File: src/rtl/ad9364_tx_scheduler.sv
// Paced two-source transmit scheduler for the AD9364 1R1T DAC port.
// Each grant covers a fixed-length burst; strobes no source fills carry an idle sample.
module ad9364_tx_scheduler #(
    parameter int            DW        = 12,
    parameter int            RATE_DIV  = 2,
    parameter int            BURST_LEN = 16,
    parameter logic [DW-1:0] IDLE_I    = '0,
    parameter logic [DW-1:0] IDLE_Q    = '0
) (
    input  logic          clk,
    input  logic          rstn,
    input  logic          enable,
    input  logic          prio_mode,
    input  logic          underflow_clr,
    input  logic          s0_valid,
    input  logic [DW-1:0] s0_data_i,
    input  logic [DW-1:0] s0_data_q,
    output logic          s0_ready,
    input  logic          s1_valid,
    input  logic [DW-1:0] s1_data_i,
    input  logic [DW-1:0] s1_data_q,
    output logic          s1_ready,
    output logic          dac_valid,
    output logic [DW-1:0] dac_data_i1,
    output logic [DW-1:0] dac_data_q1,
    output logic [1:0]    grant,
    output logic          underflow,
    output logic [15:0]   underflow_cnt
);

    typedef enum logic {ST_IDLE, ST_STREAM} state_t;

    localparam logic [3:0]  PACE_LAST  = 4'(RATE_DIV - 1);
    localparam logic [15:0] BURST_LAST = 16'(BURST_LEN - 1);

    state_t        state, state_nxt;
    logic [3:0]    pace_cnt;
    logic [15:0]   burst_cnt, burst_nxt;
    logic [1:0]    grant_nxt, pick;
    logic          last_grant, last_nxt;
    logic          tick, sel_valid, take, send_idle, uf_evt;
    logic [DW-1:0] sel_i, sel_q;

    assign tick      = enable && (pace_cnt == PACE_LAST);
    assign sel_valid = grant[1] ? s1_valid  : s0_valid;
    assign sel_i     = grant[1] ? s1_data_i : s0_data_i;
    assign sel_q     = grant[1] ? s1_data_q : s0_data_q;
    assign s0_ready  = (state == ST_STREAM) && tick && grant[0];
    assign s1_ready  = (state == ST_STREAM) && tick && grant[1];

    always_ff @(posedge clk or negedge rstn) begin
        if (!rstn)
            pace_cnt <= '0;
        else if (!enable || pace_cnt == PACE_LAST)
            pace_cnt <= '0;
        else
            pace_cnt <= pace_cnt + 4'd1;
    end

    // last_grant=1 means s1 was served last, so s0 wins the next contested round.
    always_comb begin
        pick = 2'b10;
        if (s0_valid && s1_valid)
            pick = (prio_mode || last_grant) ? 2'b01 : 2'b10;
        else if (s0_valid)
            pick = 2'b01;
    end

    always_comb begin
        state_nxt = state;
        grant_nxt = grant;
        last_nxt  = last_grant;
        burst_nxt = burst_cnt;
        take      = 1'b0;
        send_idle = 1'b0;
        uf_evt    = 1'b0;
        if (!enable) begin
            state_nxt = ST_IDLE;
            grant_nxt = 2'b00;
            burst_nxt = '0;
            if (grant != 2'b00)
                last_nxt = grant[1];
        end else begin
            case (state)
                ST_IDLE: begin
                    send_idle = tick;
                    if (s0_valid || s1_valid) begin
                        grant_nxt = pick;
                        state_nxt = ST_STREAM;
                    end
                end
                ST_STREAM: begin
                    if (tick) begin
                        if (sel_valid) begin
                            take = 1'b1;
                            burst_nxt = burst_cnt + 16'd1;
                        end else begin
                            send_idle = 1'b1;
                            uf_evt    = 1'b1;
                        end
                        if (!sel_valid || burst_cnt == BURST_LAST) begin
                            state_nxt = ST_IDLE;
                            grant_nxt = 2'b00;
                            last_nxt  = grant[1];
                            burst_nxt = '0;
                        end
                    end
                end
                default: state_nxt = ST_IDLE;
            endcase
        end
    end

    always_ff @(posedge clk or negedge rstn) begin
        if (!rstn) begin
            state         <= ST_IDLE;
            grant         <= 2'b00;
            last_grant    <= 1'b1;
            burst_cnt     <= '0;
            dac_valid     <= 1'b0;
            dac_data_i1   <= '0;
            dac_data_q1   <= '0;
            underflow     <= 1'b0;
            underflow_cnt <= '0;
        end else begin
            state      <= state_nxt;
            grant      <= grant_nxt;
            last_grant <= last_nxt;
            burst_cnt  <= burst_nxt;
            dac_valid  <= take || send_idle;
            underflow  <= uf_evt;
            if (take) begin
                dac_data_i1 <= sel_i;
                dac_data_q1 <= sel_q;
            end else if (send_idle) begin
                dac_data_i1 <= IDLE_I;
                dac_data_q1 <= IDLE_Q;
            end
            // A clear in the same cycle as an underflow leaves the count at zero.
            if (underflow_clr)
                underflow_cnt <= '0;
            else if (uf_evt && underflow_cnt != 16'hFFFF)
                underflow_cnt <= underflow_cnt + 16'd1;
        end
    end

endmodule
File: config.mk
export PLATFORM = ihp-sg13g2
export DESIGN_NAME = ad9364_tx_scheduler
export DESIGN_NICKNAME = d
export VERILOG_FILES = /design/src/rtl/ad9364_tx_scheduler.sv
export SDC_FILE = /design/constraint.sdc
export NUM_CORES = 1
export LEC_CHECK = 0
export ABC_CLOCK_PERIOD_IN_PS = 2800
export BUFFER_PORTS_ARGS = -buffer_cell sg13g2_buf_2
export CAP_MARGIN = 10
export CORE_MARGIN = 25
export CORE_UTILIZATION = 38
export DETAILED_ROUTE_END_ITERATION = 8
export GPL_ROUTABILITY_DRIVEN = 0
export PLACE_DENSITY = 0.69
export SLEW_MARGIN = 20
export SYNTH_ARGS = -nofsm -noshare
export SYNTH_HDL_FRONTEND = slang
export SYNTH_SLANG_ARGS = --single-unit
File: constraint.sdc
create_clock -name clk -period 2.8 [get_ports clk]
set_input_delay 0.28 -clock clk [delete_from_list [all_inputs] [get_ports clk]]
set_output_delay 0.28 -clock clk [all_outputs]
set_load 0.02 [all_outputs]
==> out/summary.txt, run 1 <==
============================================================================
Worst Path Buf+Inv                                                         1
Final hold violation count                                                 0
Largest cells by area after synthesis                           sg13g2_dfrbpq_1 51%, sg13g2_mux2_1 8.9%, sg13g2_a22oi_1 4.4%
Metal3 wire length                                                   6120 µm
Via count of the first global-routing pass                              3096
# resized after CTS                                                        0
Wire length per cell                                                 27.3 µm
Detailed placement HPWL                                             11200 µm
Die ar.                                                            32200 µm²
Number of buffers on the longest clock path                                2
Pin slew with the least headroom to its limit                         351 ps
ANT cells                                                                  0
Clock latency on the worst-skew pair                                  330 ps
Number of nets produced by synthesis                                     426
Starting density of the core                                           39.6%
First-pass GRT wire length                                          21100 µm
Critical path, cell by cell                                     nor2b_1 > and4_1 > nor2b_1 > buf_1 > nand2_1 > o21ai_1
Required time of the critical path                                   3000 ps
Number of core rows                                                       33
Clock tree from TritonCTS                                              built
Combinational Power Share                                               8.9%
Flip-flop and latch count after synthesis                                 66
Post-route non-filler standard cell count                                509
Clock power share                                                      31.6%
Quantity of I/O buffers inserted on ports                                100
Post-layout utilization of the core                                    48.2%
Num ports                                                                101
Post-synthesis cell count                                                371
Die height                                                            179 µm
Final design area excluding fillers                                 7740 µm²
Antenna violations before repair                                           0
GRT overflow                                                               0
Internal power contribution                                          1.87 mW
Share of Yosys cell area claimed by the top area cell type             50.9%
Number of inserted filler cells in the final layout                      954
Storage element area                                                3230 µm²
Setup bufs post-CTS                                                        0
Multi-input gate area in the final layout                           2720 µm²
Cell family with the largest share of critical-path delay       simple AND/OR/NAND/NOR gates
Maximum fanout count along the critical path                               8
Endpoint class of the critical path                                flip-flop
Area of placed instances                                            7270 µm²
# H-tree levels                                                            4
Sequential Power Share                                                 59.5%
Post-synthesis instance area                                        6350 µm²
Distinct cells, synth                                                     34
DRC                                                                        0
Tot Pwr                                                              2.28 mW
DR iter-0 viols                                                          250
Detailed-route via count                                                3100
Max-slew violation total from the final report                             0
Critical Path Start Type                                           flip-flop
Critical Path Most Common Cell                                  sg13g2_nor2b_1
Number of synthesis warnings                                               1
Avg Inst Size Synth                                                 17.1 µm²
Top achievable clock speed                                           673 MHz
Number of maximum-capacitance violations                                   0
Maximum number of pins on one net before global-route repair              17
Amount of wire on Metal4 after detailed routing                       143 µm
Post-detailed-route count of antenna-violating nets                        0
Slack of the worst reg-to-reg path                                   1310 ps
Total wirelength of the detailed-routed design                      13900 µm
Max-slew headroom                                                      86.0%
Maximum ir drop on the vdd rail                                      3.66 mV
Run status                                                      finished with violations
Setup skew after layout                                              4.10 ps
Ratio of cells with drive above 1 in the final layout                  24.6%
Cell type with the largest total area after synthesis           sg13g2_dfrbpq_1
CTS Buf Count                                                             17
Share of the clock period used by the worst path after layout          53.0%
Sequential area share after synthesis                                  50.9%
First-pass DRT Iterations                                                  4
Setup repair after global routing missed its margin                    false
Die width                                                             179 µm
Data arrival time of the worst path                                  1690 ps
Critical Path Slowest Stage Cell                                sg13g2_and4_1
Number of hold buffers added after cts                                     0
Static leakage                                                        558 nW
Post-synthesis to final-layout area growth                             21.8%
Reg clk slew, reported paths                                           30 ps
Count of nets after finishing                                            552
Min Tclk post-route                                                  1490 ps
Failing checks                                                  max-fanout violations
Clock tree root driver cell                                     sg13g2_buf_4
Switching power summed over all nets                                0.403 mW
Number of placed instances with taps included                            478
Switching power share of the total                                     17.7%
Worst hold path type                                            primary input to flip-flop
Pins over their fanout limit                                               1
Setup total negative slack                                              0 ps
Vias/cell                                                               6.09
Delay contributed by the slowest stage of the critical path           300 ps
Final number of setup-violating endpoints                                  0
Core outline area                                                  16000 µm²
Clock sink count                                                          66
Count of inserted tapcells                                                 0
All-layer global routing usage                                         5.94%
Power per Cell Area                                               294 nW/µm²
Routed Metal2 length                                                 7640 µm
Setup Crit Path Kind                                            flip-flop to flip-flop
============================================================================
[metrics by stage]
| step | hold slack [ps] | setup WS (ps) |
|---|---|---|
| after floorplan | 283 | 1540 |
| after global placement | 300 | 1310 |
| after detailed placement | 308 | 1240 |
| after CTS | 105 | 1290 |
| after global routing | 102 | 1190 |
| final | 127 | 1310 |
[power by group through the flow]
stage	combinational (mW)	clock, mW	sequential, mW
final	0.202	0.720	1.35
after global routing	0.222	0.780	1.36
after CTS	0.204	0.735	1.35
after detailed placement	0.203	0	1.37
after global placement	0.199	0	1.36
after floorplan	0.0916	0	1.38
[cell type report]
cell class,count,share of cell area (%)
clock buffer,17,5.07
clock inverter,14,0.985
inverter,36,2.70
multi-input combinational,249,35.2
sequential,66,41.8
timing repair buffer,127,14.3
[registers in the layout (all words and copies together), names as in the netlist]
name	flops
burst_cnt	16
underflow_cnt	16
dac_data_i1	12
dac_data_q1	12
pace_cnt	4
grant	2
dac_valid	1
last_grant	1
state	1
underflow	1
[cells by family (layout without fill, tap and decap cells)]
group / Yosys count / after routing / synth area share [%]
xor+xnor: 7 / 7 / 1.60
simple gates: 140 / 140 / 20.8
buf+inv: 56 / 194 / 6.25
compound gates: 71 / 71 / 11.6
mux: 31 / 31 / 8.85
flops: 66 / 66 / 50.9
[routing by layer]
metal | track usage, % | vias to the layer above | part of all wire [%]
Metal5 | 0 | - | 0
Metal4 | 0 | 0 | 1.0
Metal3 | 9.12 | 42 | 44
Metal1 | - | 1618 | -
Metal2 | 15.4 | 1440 | 55
[final timing paths]
check                                    start               end  depth (start not counted)
min in group asynchronous                 rstn        last_grant                          1
max in group asynchronous                 rstn    dac_data_q1[4]                          4
worst min register to register  dac_data_i1[4]    dac_data_i1[4]                          2
worst max-delay path               pace_cnt[0]      burst_cnt[5]                          6
worst max register to register     pace_cnt[0]      burst_cnt[5]                          6
worst min-delay path             underflow_clr  underflow_cnt[3]                          2
[placed cells by master, fill, tap and decap left out, types with 2 or more instances in the layout]
cell type	instances
sg13g2_buf_2	100
sg13g2_dfrbpq_1	66
sg13g2_inv_1	49
sg13g2_mux2_1	31
sg13g2_buf_1	27
sg13g2_nand2_1	26
sg13g2_a22oi_1	26
sg13g2_nor2_1	21
sg13g2_o21ai_1	21
sg13g2_buf_8	16
sg13g2_nor3_1	15
sg13g2_nor2b_1	14
sg13g2_nand3_1	13
sg13g2_a21oi_1	13
sg13g2_nor4_1	9
sg13g2_nand2b_1	8
sg13g2_nand4_1	8
sg13g2_and2_1	6
sg13g2_a21o_1	6
sg13g2_and4_1	5
sg13g2_xnor2_1	5
sg13g2_or2_1	4
sg13g2_nor4_2	4
sg13g2_a221oi_1	4
sg13g2_xor2_1	2
sg13g2_or4_1	2
[Yosys cell counts]
library cell      n
sg13g2_buf_2      3
sg13g2_nor3_1    15
sg13g2_inv_8      1
sg13g2_nor2b_1   14
sg13g2_nor4_2     4
sg13g2_mux2_1    31
sg13g2_and3_1     1
sg13g2_buf_4      3
sg13g2_dfrbpq_1  66
sg13g2_a21oi_1   13
sg13g2_and2_1     6
sg13g2_nand3b_1   1
sg13g2_nand2b_1   8
sg13g2_a221oi_1   4
sg13g2_or2_1      4
sg13g2_buf_1     13
sg13g2_and4_1     5
sg13g2_xnor2_1    5
sg13g2_a21o_1     6
sg13g2_nand4_1    8
sg13g2_nor4_1     9
sg13g2_or4_1      2
sg13g2_nand2_2    1
sg13g2_a22oi_1   26
sg13g2_nand2_1   26
sg13g2_xor2_1     2
sg13g2_buf_8      1
sg13g2_inv_1     35
sg13g2_nor2_1    21
sg13g2_o21ai_1   21
sg13g2_nor2_2     1
sg13g2_or3_1      1
sg13g2_nand3_1   13
sg13g2_a21oi_2    1
No activity file was read; power rests on OpenSTA's default activity.
==> run 2: changes to the inputs <==
--- a/config.mk
+++ b/config.mk
@@ -5,14 +5,14 @@
 export SDC_FILE = /design/constraint.sdc
 export NUM_CORES = 1
 export LEC_CHECK = 0
-export ABC_CLOCK_PERIOD_IN_PS = 2800
+export ABC_CLOCK_PERIOD_IN_PS = 1300
 export BUFFER_PORTS_ARGS = -buffer_cell sg13g2_buf_2
 export CAP_MARGIN = 10
 export CORE_MARGIN = 25
 export CORE_UTILIZATION = 38
 export DETAILED_ROUTE_END_ITERATION = 8
 export GPL_ROUTABILITY_DRIVEN = 0
-export PLACE_DENSITY = 0.69
+export PLACE_DENSITY = 0.71
 export SLEW_MARGIN = 20
 export SYNTH_ARGS = -nofsm -noshare
 export SYNTH_HDL_FRONTEND = slang
==> constraint.sdc (replaced) <==
create_clock -name clk -period 1.3 [get_ports clk]
set_input_delay 0.13 -clock clk [delete_from_list [all_inputs] [get_ports clk]]
set_output_delay 0.13 -clock clk [all_outputs]
set_load 0.02 [all_outputs]
==> run 2 against run 1 <==
Against the previous run:
- the flow still finishes with violations (max-fanout violations)
- via count rose by 3.9%
- maximum frequency is 19% higher
- power increased by 120%
- cell area grew 4.8%
- sequential cell count did not move
- die area is the same
- critical endpoint is now underflow_cnt[14]
- largest cell class unchanged
- largest power group unchanged
==> out/summary.txt, run 2 (synthesized netlist as in run 1, its figures left out) <==
============================================================================
First-pass GRT wire length                                          22000 µm
Post-route non-filler standard cell count                                545
Starting density of the core                                           39.6%
Max-slew violation total from the final report                             0
Worst Path Buf+Inv                                                         2
Destination of the worst register-to-register timing path       underflow_cnt[14]
Maximum ir drop on the vdd rail                                      6.75 mV
Via count of the first global-routing pass                              3284
Static leakage                                                        541 nW
# H-tree levels                                                            4
Antenna violations before repair                                           0
Final number of setup-violating endpoints                                  0
Post-route worst hold slack                                          28.8 ps
Critical Path Slowest Stage Cell                                sg13g2_dfrbpq_1
Clock tree root driver cell                                     sg13g2_buf_4
GRT overflow                                                               0
Biggest registers after layout                                  burst_cnt x16, underflow_cnt x16
Die width                                                             179 µm
Number of buffers on the longest clock path                                2
Power per Cell Area                                               608 nW/µm²
Total wirelength of the detailed-routed design                      14500 µm
Clock sink count                                                          66
Post-detailed-route count of antenna-violating nets                        0
Detailed placement HPWL                                             11300 µm
Quantity of I/O buffers inserted on ports                                100
Final hold violation count                                                 0
Setup Crit Path Kind                                            flip-flop to flip-flop
Post-synthesis to final-layout area growth                             27.6%
CTS Buf Count                                                             17
Share of the clock period used by the worst path after layout          95.8%
Die ar.                                                            32200 µm²
Critical Path Start Type                                           flip-flop
Min Tclk post-route                                                  1250 ps
Slack of the worst reg-to-reg path                                     50 ps
Leading cell types in the layout, fill and taps excluded        107 x sg13g2_buf_2, 61 x sg13g2_dfrbpq_1, 49 x sg13g2_inv_1, 48 x sg13g2_buf_1, 31 x sg13g2_mux2_1
All-layer global routing usage                                         6.16%
Max-slew headroom                                                      89.9%
Core outline area                                                  16000 µm²
Setup skew after layout                                              3.64 ps
Number of placed instances with taps included                            501
Number of maximum-capacitance violations                                   0
Data arrival time of the worst path                                  1470 ps
Failing checks                                                  max-fanout violations
Leading cell type in the layout, fill and taps excluded         sg13g2_buf_2
Critical Path Most Common Cell                                  sg13g2_mux2_1
DRC                                                                        0
Count of nets after finishing                                            588
Maximum number of pins on one net before global-route repair              17
Clock tree from TritonCTS                                              built
Reg clk slew, reported paths                                           30 ps
Vias/cell                                                               5.91
Maximum fanout count along the critical path                               8
Launch instance of the worst register-to-register path              grant[1]
Post-layout utilization of the core                                    50.5%
Pins over their fanout limit                                               1
Endpoint class of the critical path                                flip-flop
Clock latency on the worst-skew pair                                  340 ps
Detailed-route via count                                                3222
ANT cells                                                                  0
Number of core rows                                                       33
Run status                                                      finished with violations
Delay contributed by the slowest stage of the critical path           200 ps
Top achievable clock speed                                           803 MHz
Required time of the critical path                                   1520 ps
Setup repair after global routing missed its margin                     true
First-pass DRT Iterations                                                  4
Worst hold path type                                            primary input to async pin
Cell family with the largest share of critical-path delay       simple AND/OR/NAND/NOR gates
Wire length per cell                                                 26.5 µm
Pin slew with the least headroom to its limit                         254 ps
Critical path, cell by cell                                     mux2_1 > or4_1 > buf_4 > inv_8 > and4_1 > mux2_1 > nor2b_1
DR iter-0 viols                                                          168
Die height                                                            179 µm
Count of inserted tapcells                                                 0
Num ports                                                                101
Path depth of the worst reg2reg path                                       7
Ratio of cells with drive above 1 in the final layout                  27.2%
============================================================================
[run 2: how the worst max path moves through the flow]
stage                     slack [ps]  cells after the start             start           endpoint
final                             50                      7          grant[1]  underflow_cnt[14]
after global routing             -10                      5  underflow_cnt[2]  underflow_cnt[10]
after CTS                          3                      5       pace_cnt[2]           s1_ready
after detailed placement         -30                      6          grant[1]     dac_data_q1[0]
after global placement            30                      6          grant[1]     dac_data_i1[5]
after floorplan                   50                      5  underflow_cnt[0]  underflow_cnt[14]
[run 2: per-stage QoR]
step / total power, mW / setup slack (ps) / setup TNS [ps] / instance area, µm²
detailed placement: 3.39 / -25.1 / -66.3 / 7470
CTS: 4.97 / 2.51 / 0 / 7970
global route: 5.13 / -14.2 / -33.7 / 8110
global placement: 3.38 / 28.3 / 0 / 7470
finish: 4.93 / 54.2 / 0 / 8110
floorplan: 3.18 / 47.9 / 0 / 6350
[run 2: area by class of cell]
type | instances | area [µm²]
fillers | 932 | 7940
flip-flops and latches | 66 | 3240
multi-input cells | 249 | 2740
repair buffers | 163 | 1450
clock buffers | 17 | 392
inverters | 36 | 209
clock inverters | 14 | 76.2
[run 2: power by group]
part / internal, mW / total (mW) / switching [mW]
combinational: 0.214 / 0.457 / 0.242
clock: 0.959 / 1.56 / 0.600
sequential: 2.88 / 2.91 / 0.0385
total: 4.05 / 4.93 / 0.881
[run 2: worst register-to-register path, stage delays in order, from the launching register on]
cell             delay [ps]
sg13g2_dfrbpq_1         200
sg13g2_mux2_1           190
sg13g2_or4_1            180
sg13g2_buf_4            120
sg13g2_inv_8             40
sg13g2_and4_1           170
sg13g2_mux2_1           160
sg13g2_nor2b_1           70
[run 2: timing repair]
action,4_1_cts,5_1_grt
pin swaps,0,12
resized for setup,4,12
endpoints found under the setup margin,12,43
hold endpoints to repair,1,1
setup buffers,0,11
hold buffers,1,1
[run 2: metal layers]
layer,up-vias,wire length [µm],part of all wire [%],global-route usage (%)
Metal5,-,0,0,0
Metal4,0,285,2.0,0
Metal3,55,6490,45,9.87
Metal2,1471,7670,53,15.4
Metal1,1696,-,-,-
==> run 3: changes to the inputs <==
--- a/config.mk
+++ b/config.mk
@@ -5,14 +5,14 @@
 export SDC_FILE = /design/constraint.sdc
 export NUM_CORES = 1
 export LEC_CHECK = 0
-export ABC_CLOCK_PERIOD_IN_PS = 1300
+export ABC_CLOCK_PERIOD_IN_PS = 1500
 export BUFFER_PORTS_ARGS = -buffer_cell sg13g2_buf_2
 export CAP_MARGIN = 10
 export CORE_MARGIN = 25
 export CORE_UTILIZATION = 38
 export DETAILED_ROUTE_END_ITERATION = 8
 export GPL_ROUTABILITY_DRIVEN = 0
-export PLACE_DENSITY = 0.71
+export PLACE_DENSITY = 0.69
 export SLEW_MARGIN = 20
 export SYNTH_ARGS = -nofsm -noshare
 export SYNTH_HDL_FRONTEND = slang
==> constraint.sdc (replaced) <==
create_clock -name clk -period 1.5 [get_ports clk]
set_input_delay 0.15 -clock clk [delete_from_list [all_inputs] [get_ports clk]]
set_output_delay 0.15 -clock clk [all_outputs]
set_load 0.02 [all_outputs]
==> run 3 against run 2 <==
Against the previous run:
- the flow still finishes with violations (max-fanout violations)
- worst setup slack improved by 90 ps
- critical endpoint is now dac_data_i1[7]
- sequential share of layout area increased by 1.2 points
- global-route usage decreased by 0.059 points
==> out/summary.txt, run 3 (synthesized netlist as in run 1, its figures left out) <==
============================================================================
Via count of the first global-routing pass                              3254
Wire length per cell                                                 27.2 µm
Total wirelength of the detailed-routed design                      14100 µm
Post-route non-filler standard cell count                                519
Clock tree from TritonCTS                                              built
Max-slew violation total from the final report                             0
Failing checks                                                  max-fanout violations
Leading cell types in the layout, fill and taps excluded        103 x sg13g2_buf_2, 66 x sg13g2_dfrbpq_1, 49 x sg13g2_inv_1, 31 x sg13g2_mux2_1, 31 x sg13g2_buf_1
Post-route worst hold slack                                          36.4 ps
Final hold violation count                                                 0
Number of placed instances with taps included                            487
Number of core rows                                                       33
Final design area excluding fillers                                 7850 µm²
Area of placed instances                                            7360 µm²
Num ports                                                                101
Reg clk slew, reported paths                                           30 ps
Static leakage                                                        551 nW
Top achievable clock speed                                           738 MHz
Setup skew after layout                                              5.26 ps
Worst Setup Slack, final                                              144 ps
Endpoint class of the critical path                                flip-flop
Maximum fanout count along the critical path                               8
Number of inserted filler cells in the final layout                      956
Antenna violations before repair                                           0
Multi-input gate area in the final layout                           2720 µm²
Biggest registers after layout                                  burst_cnt x16, underflow_cnt x16
Critical Path Start Type                                           flip-flop
Storage element area                                                3230 µm²
Power per Cell Area                                               544 nW/µm²
All-layer global routing usage                                         6.10%
First-pass DRT Iterations                                                  4
Post-detailed-route count of antenna-violating nets                        0
# H-tree levels                                                            4
GR Metal3 Demand/Resource                                              9.50%
Maximum ir drop on the vdd rail                                      10.3 mV
Tot Pwr                                                              4.27 mW
Required time of the critical path                                   1720 ps
Quantity of I/O buffers inserted on ports                                100
Die height                                                            179 µm
Global routing's busiest layer                                        Metal2
Die ar.                                                            32200 µm²
Setup Crit Path Kind                                            flip-flop to flip-flop
Setup bufs post-CTS                                                        0
Number of buffers on the longest clock path                                2
Number of hold buffers added after cts                                     1
Post-layout utilization of the core                                    48.9%
GRT overflow                                                               0
Maximum number of pins on one net before global-route repair              17
Vias/cell                                                               5.98
Die width                                                             179 µm
Setup repair after global routing missed its margin                    false
Run status                                                      finished with violations
Ratio of cells with drive above 1 in the final layout                  25.0%
Detailed placement HPWL                                             11200 µm
Starting density of the core                                           39.6%
CTS Buf Count                                                             17
Setup total negative slack                                              0 ps
Clock latency on the worst-skew pair                                  340 ps
Leading cell type in the layout, fill and taps excluded         sg13g2_buf_2
Post-synthesis to final-layout area growth                             23.5%
ANT cells                                                                  0
Detailed-route via count                                                3104
Share of the clock period used by the worst path after layout          90.4%
DR iter-0 viols                                                          236
Worst slack at placement                                              132 ps
Count of inserted tapcells                                                 0
Pins over their fanout limit                                               1
Metal4 routing resource usage after global routing                        0%
Min Tclk post-route                                                  1360 ps
Data arrival time of the worst path                                  1580 ps
Number of maximum-capacitance violations                                   0
Core outline area                                                  16000 µm²
Pin slew with the least headroom to its limit                         272 ps
Count of nets after finishing                                            562
Clock tree root driver cell                                     sg13g2_buf_4
DRC                                                                        0
First-pass GRT wire length                                          21800 µm
GR Metal2 Demand/Resource                                              15.6%
Worst hold path type                                            primary input to flip-flop
# resized after CTS                                                        0
Max-slew headroom                                                      89.1%
Clock sink count                                                          66
Final number of setup-violating endpoints                                  0
============================================================================
[run 3: cell count changes in the layout (fill, tap and decap cells not counted), moves of 4 or more]
| cell | before | now |
|---|---|---|
| sg13g2_buf_4 | 6 | 2 |
| sg13g2_buf_1 | 48 | 31 |
| sg13g2_buf_2 | 107 | 103 |
| sg13g2_dfrbpq_2 | 5 | 0 |
| sg13g2_dfrbpq_1 | 61 | 66 |
[run 3: layer usage]
metal   routed length, µm  vias up  share of wire [%]
Metal1                  -     1639                  -
Metal2               7580     1417                 54
Metal3               6230       48                 44
Metal4                300        0                2.1
Metal5                  0        -                  0
[run 3: worst max-delay path: stages, from the launching register on]
cell,delay (ps)
sg13g2_dfrbpq_1,230
sg13g2_nor2b_1,140
sg13g2_and4_1,170
sg13g2_buf_1,190
sg13g2_buf_2,180
sg13g2_buf_1,180
sg13g2_a22oi_1,90
sg13g2_inv_1,40
[run 3: layout make-up]
| cell class | count | share of cell area [%] |
|---|---|---|
| Inverter | 36 | 2.66 |
| Sequential cell | 66 | 41.2 |
| Multi-Input combinational cell | 249 | 34.7 |
| Clock inverter | 14 | 0.971 |
| Timing Repair Buffer | 137 | 15.5 |
| Clock buffer | 17 | 4.99 |
[run 3: power breakdown]
group          switching, mW  internal (mW)
Combinational          0.208          0.178
Clock                  0.520          0.831
Sequential            0.0368           2.49
Total                  0.765           3.50
[run 3: final timing paths]
path	slack, ps	startpoint	endpoint	cells past startpoint
worst max-delay path	140	pace_cnt[0]	dac_data_i1[7]	7
worst min register to register	310	underflow_cnt[15]	underflow_cnt[15]	2
worst min-delay path	40	enable	state	2
max in group asynchronous	920	rstn	underflow_cnt[8]	3
worst max register to register	140	pace_cnt[0]	dac_data_i1[7]	7
min in group asynchronous	90	rstn	pace_cnt[1]	1
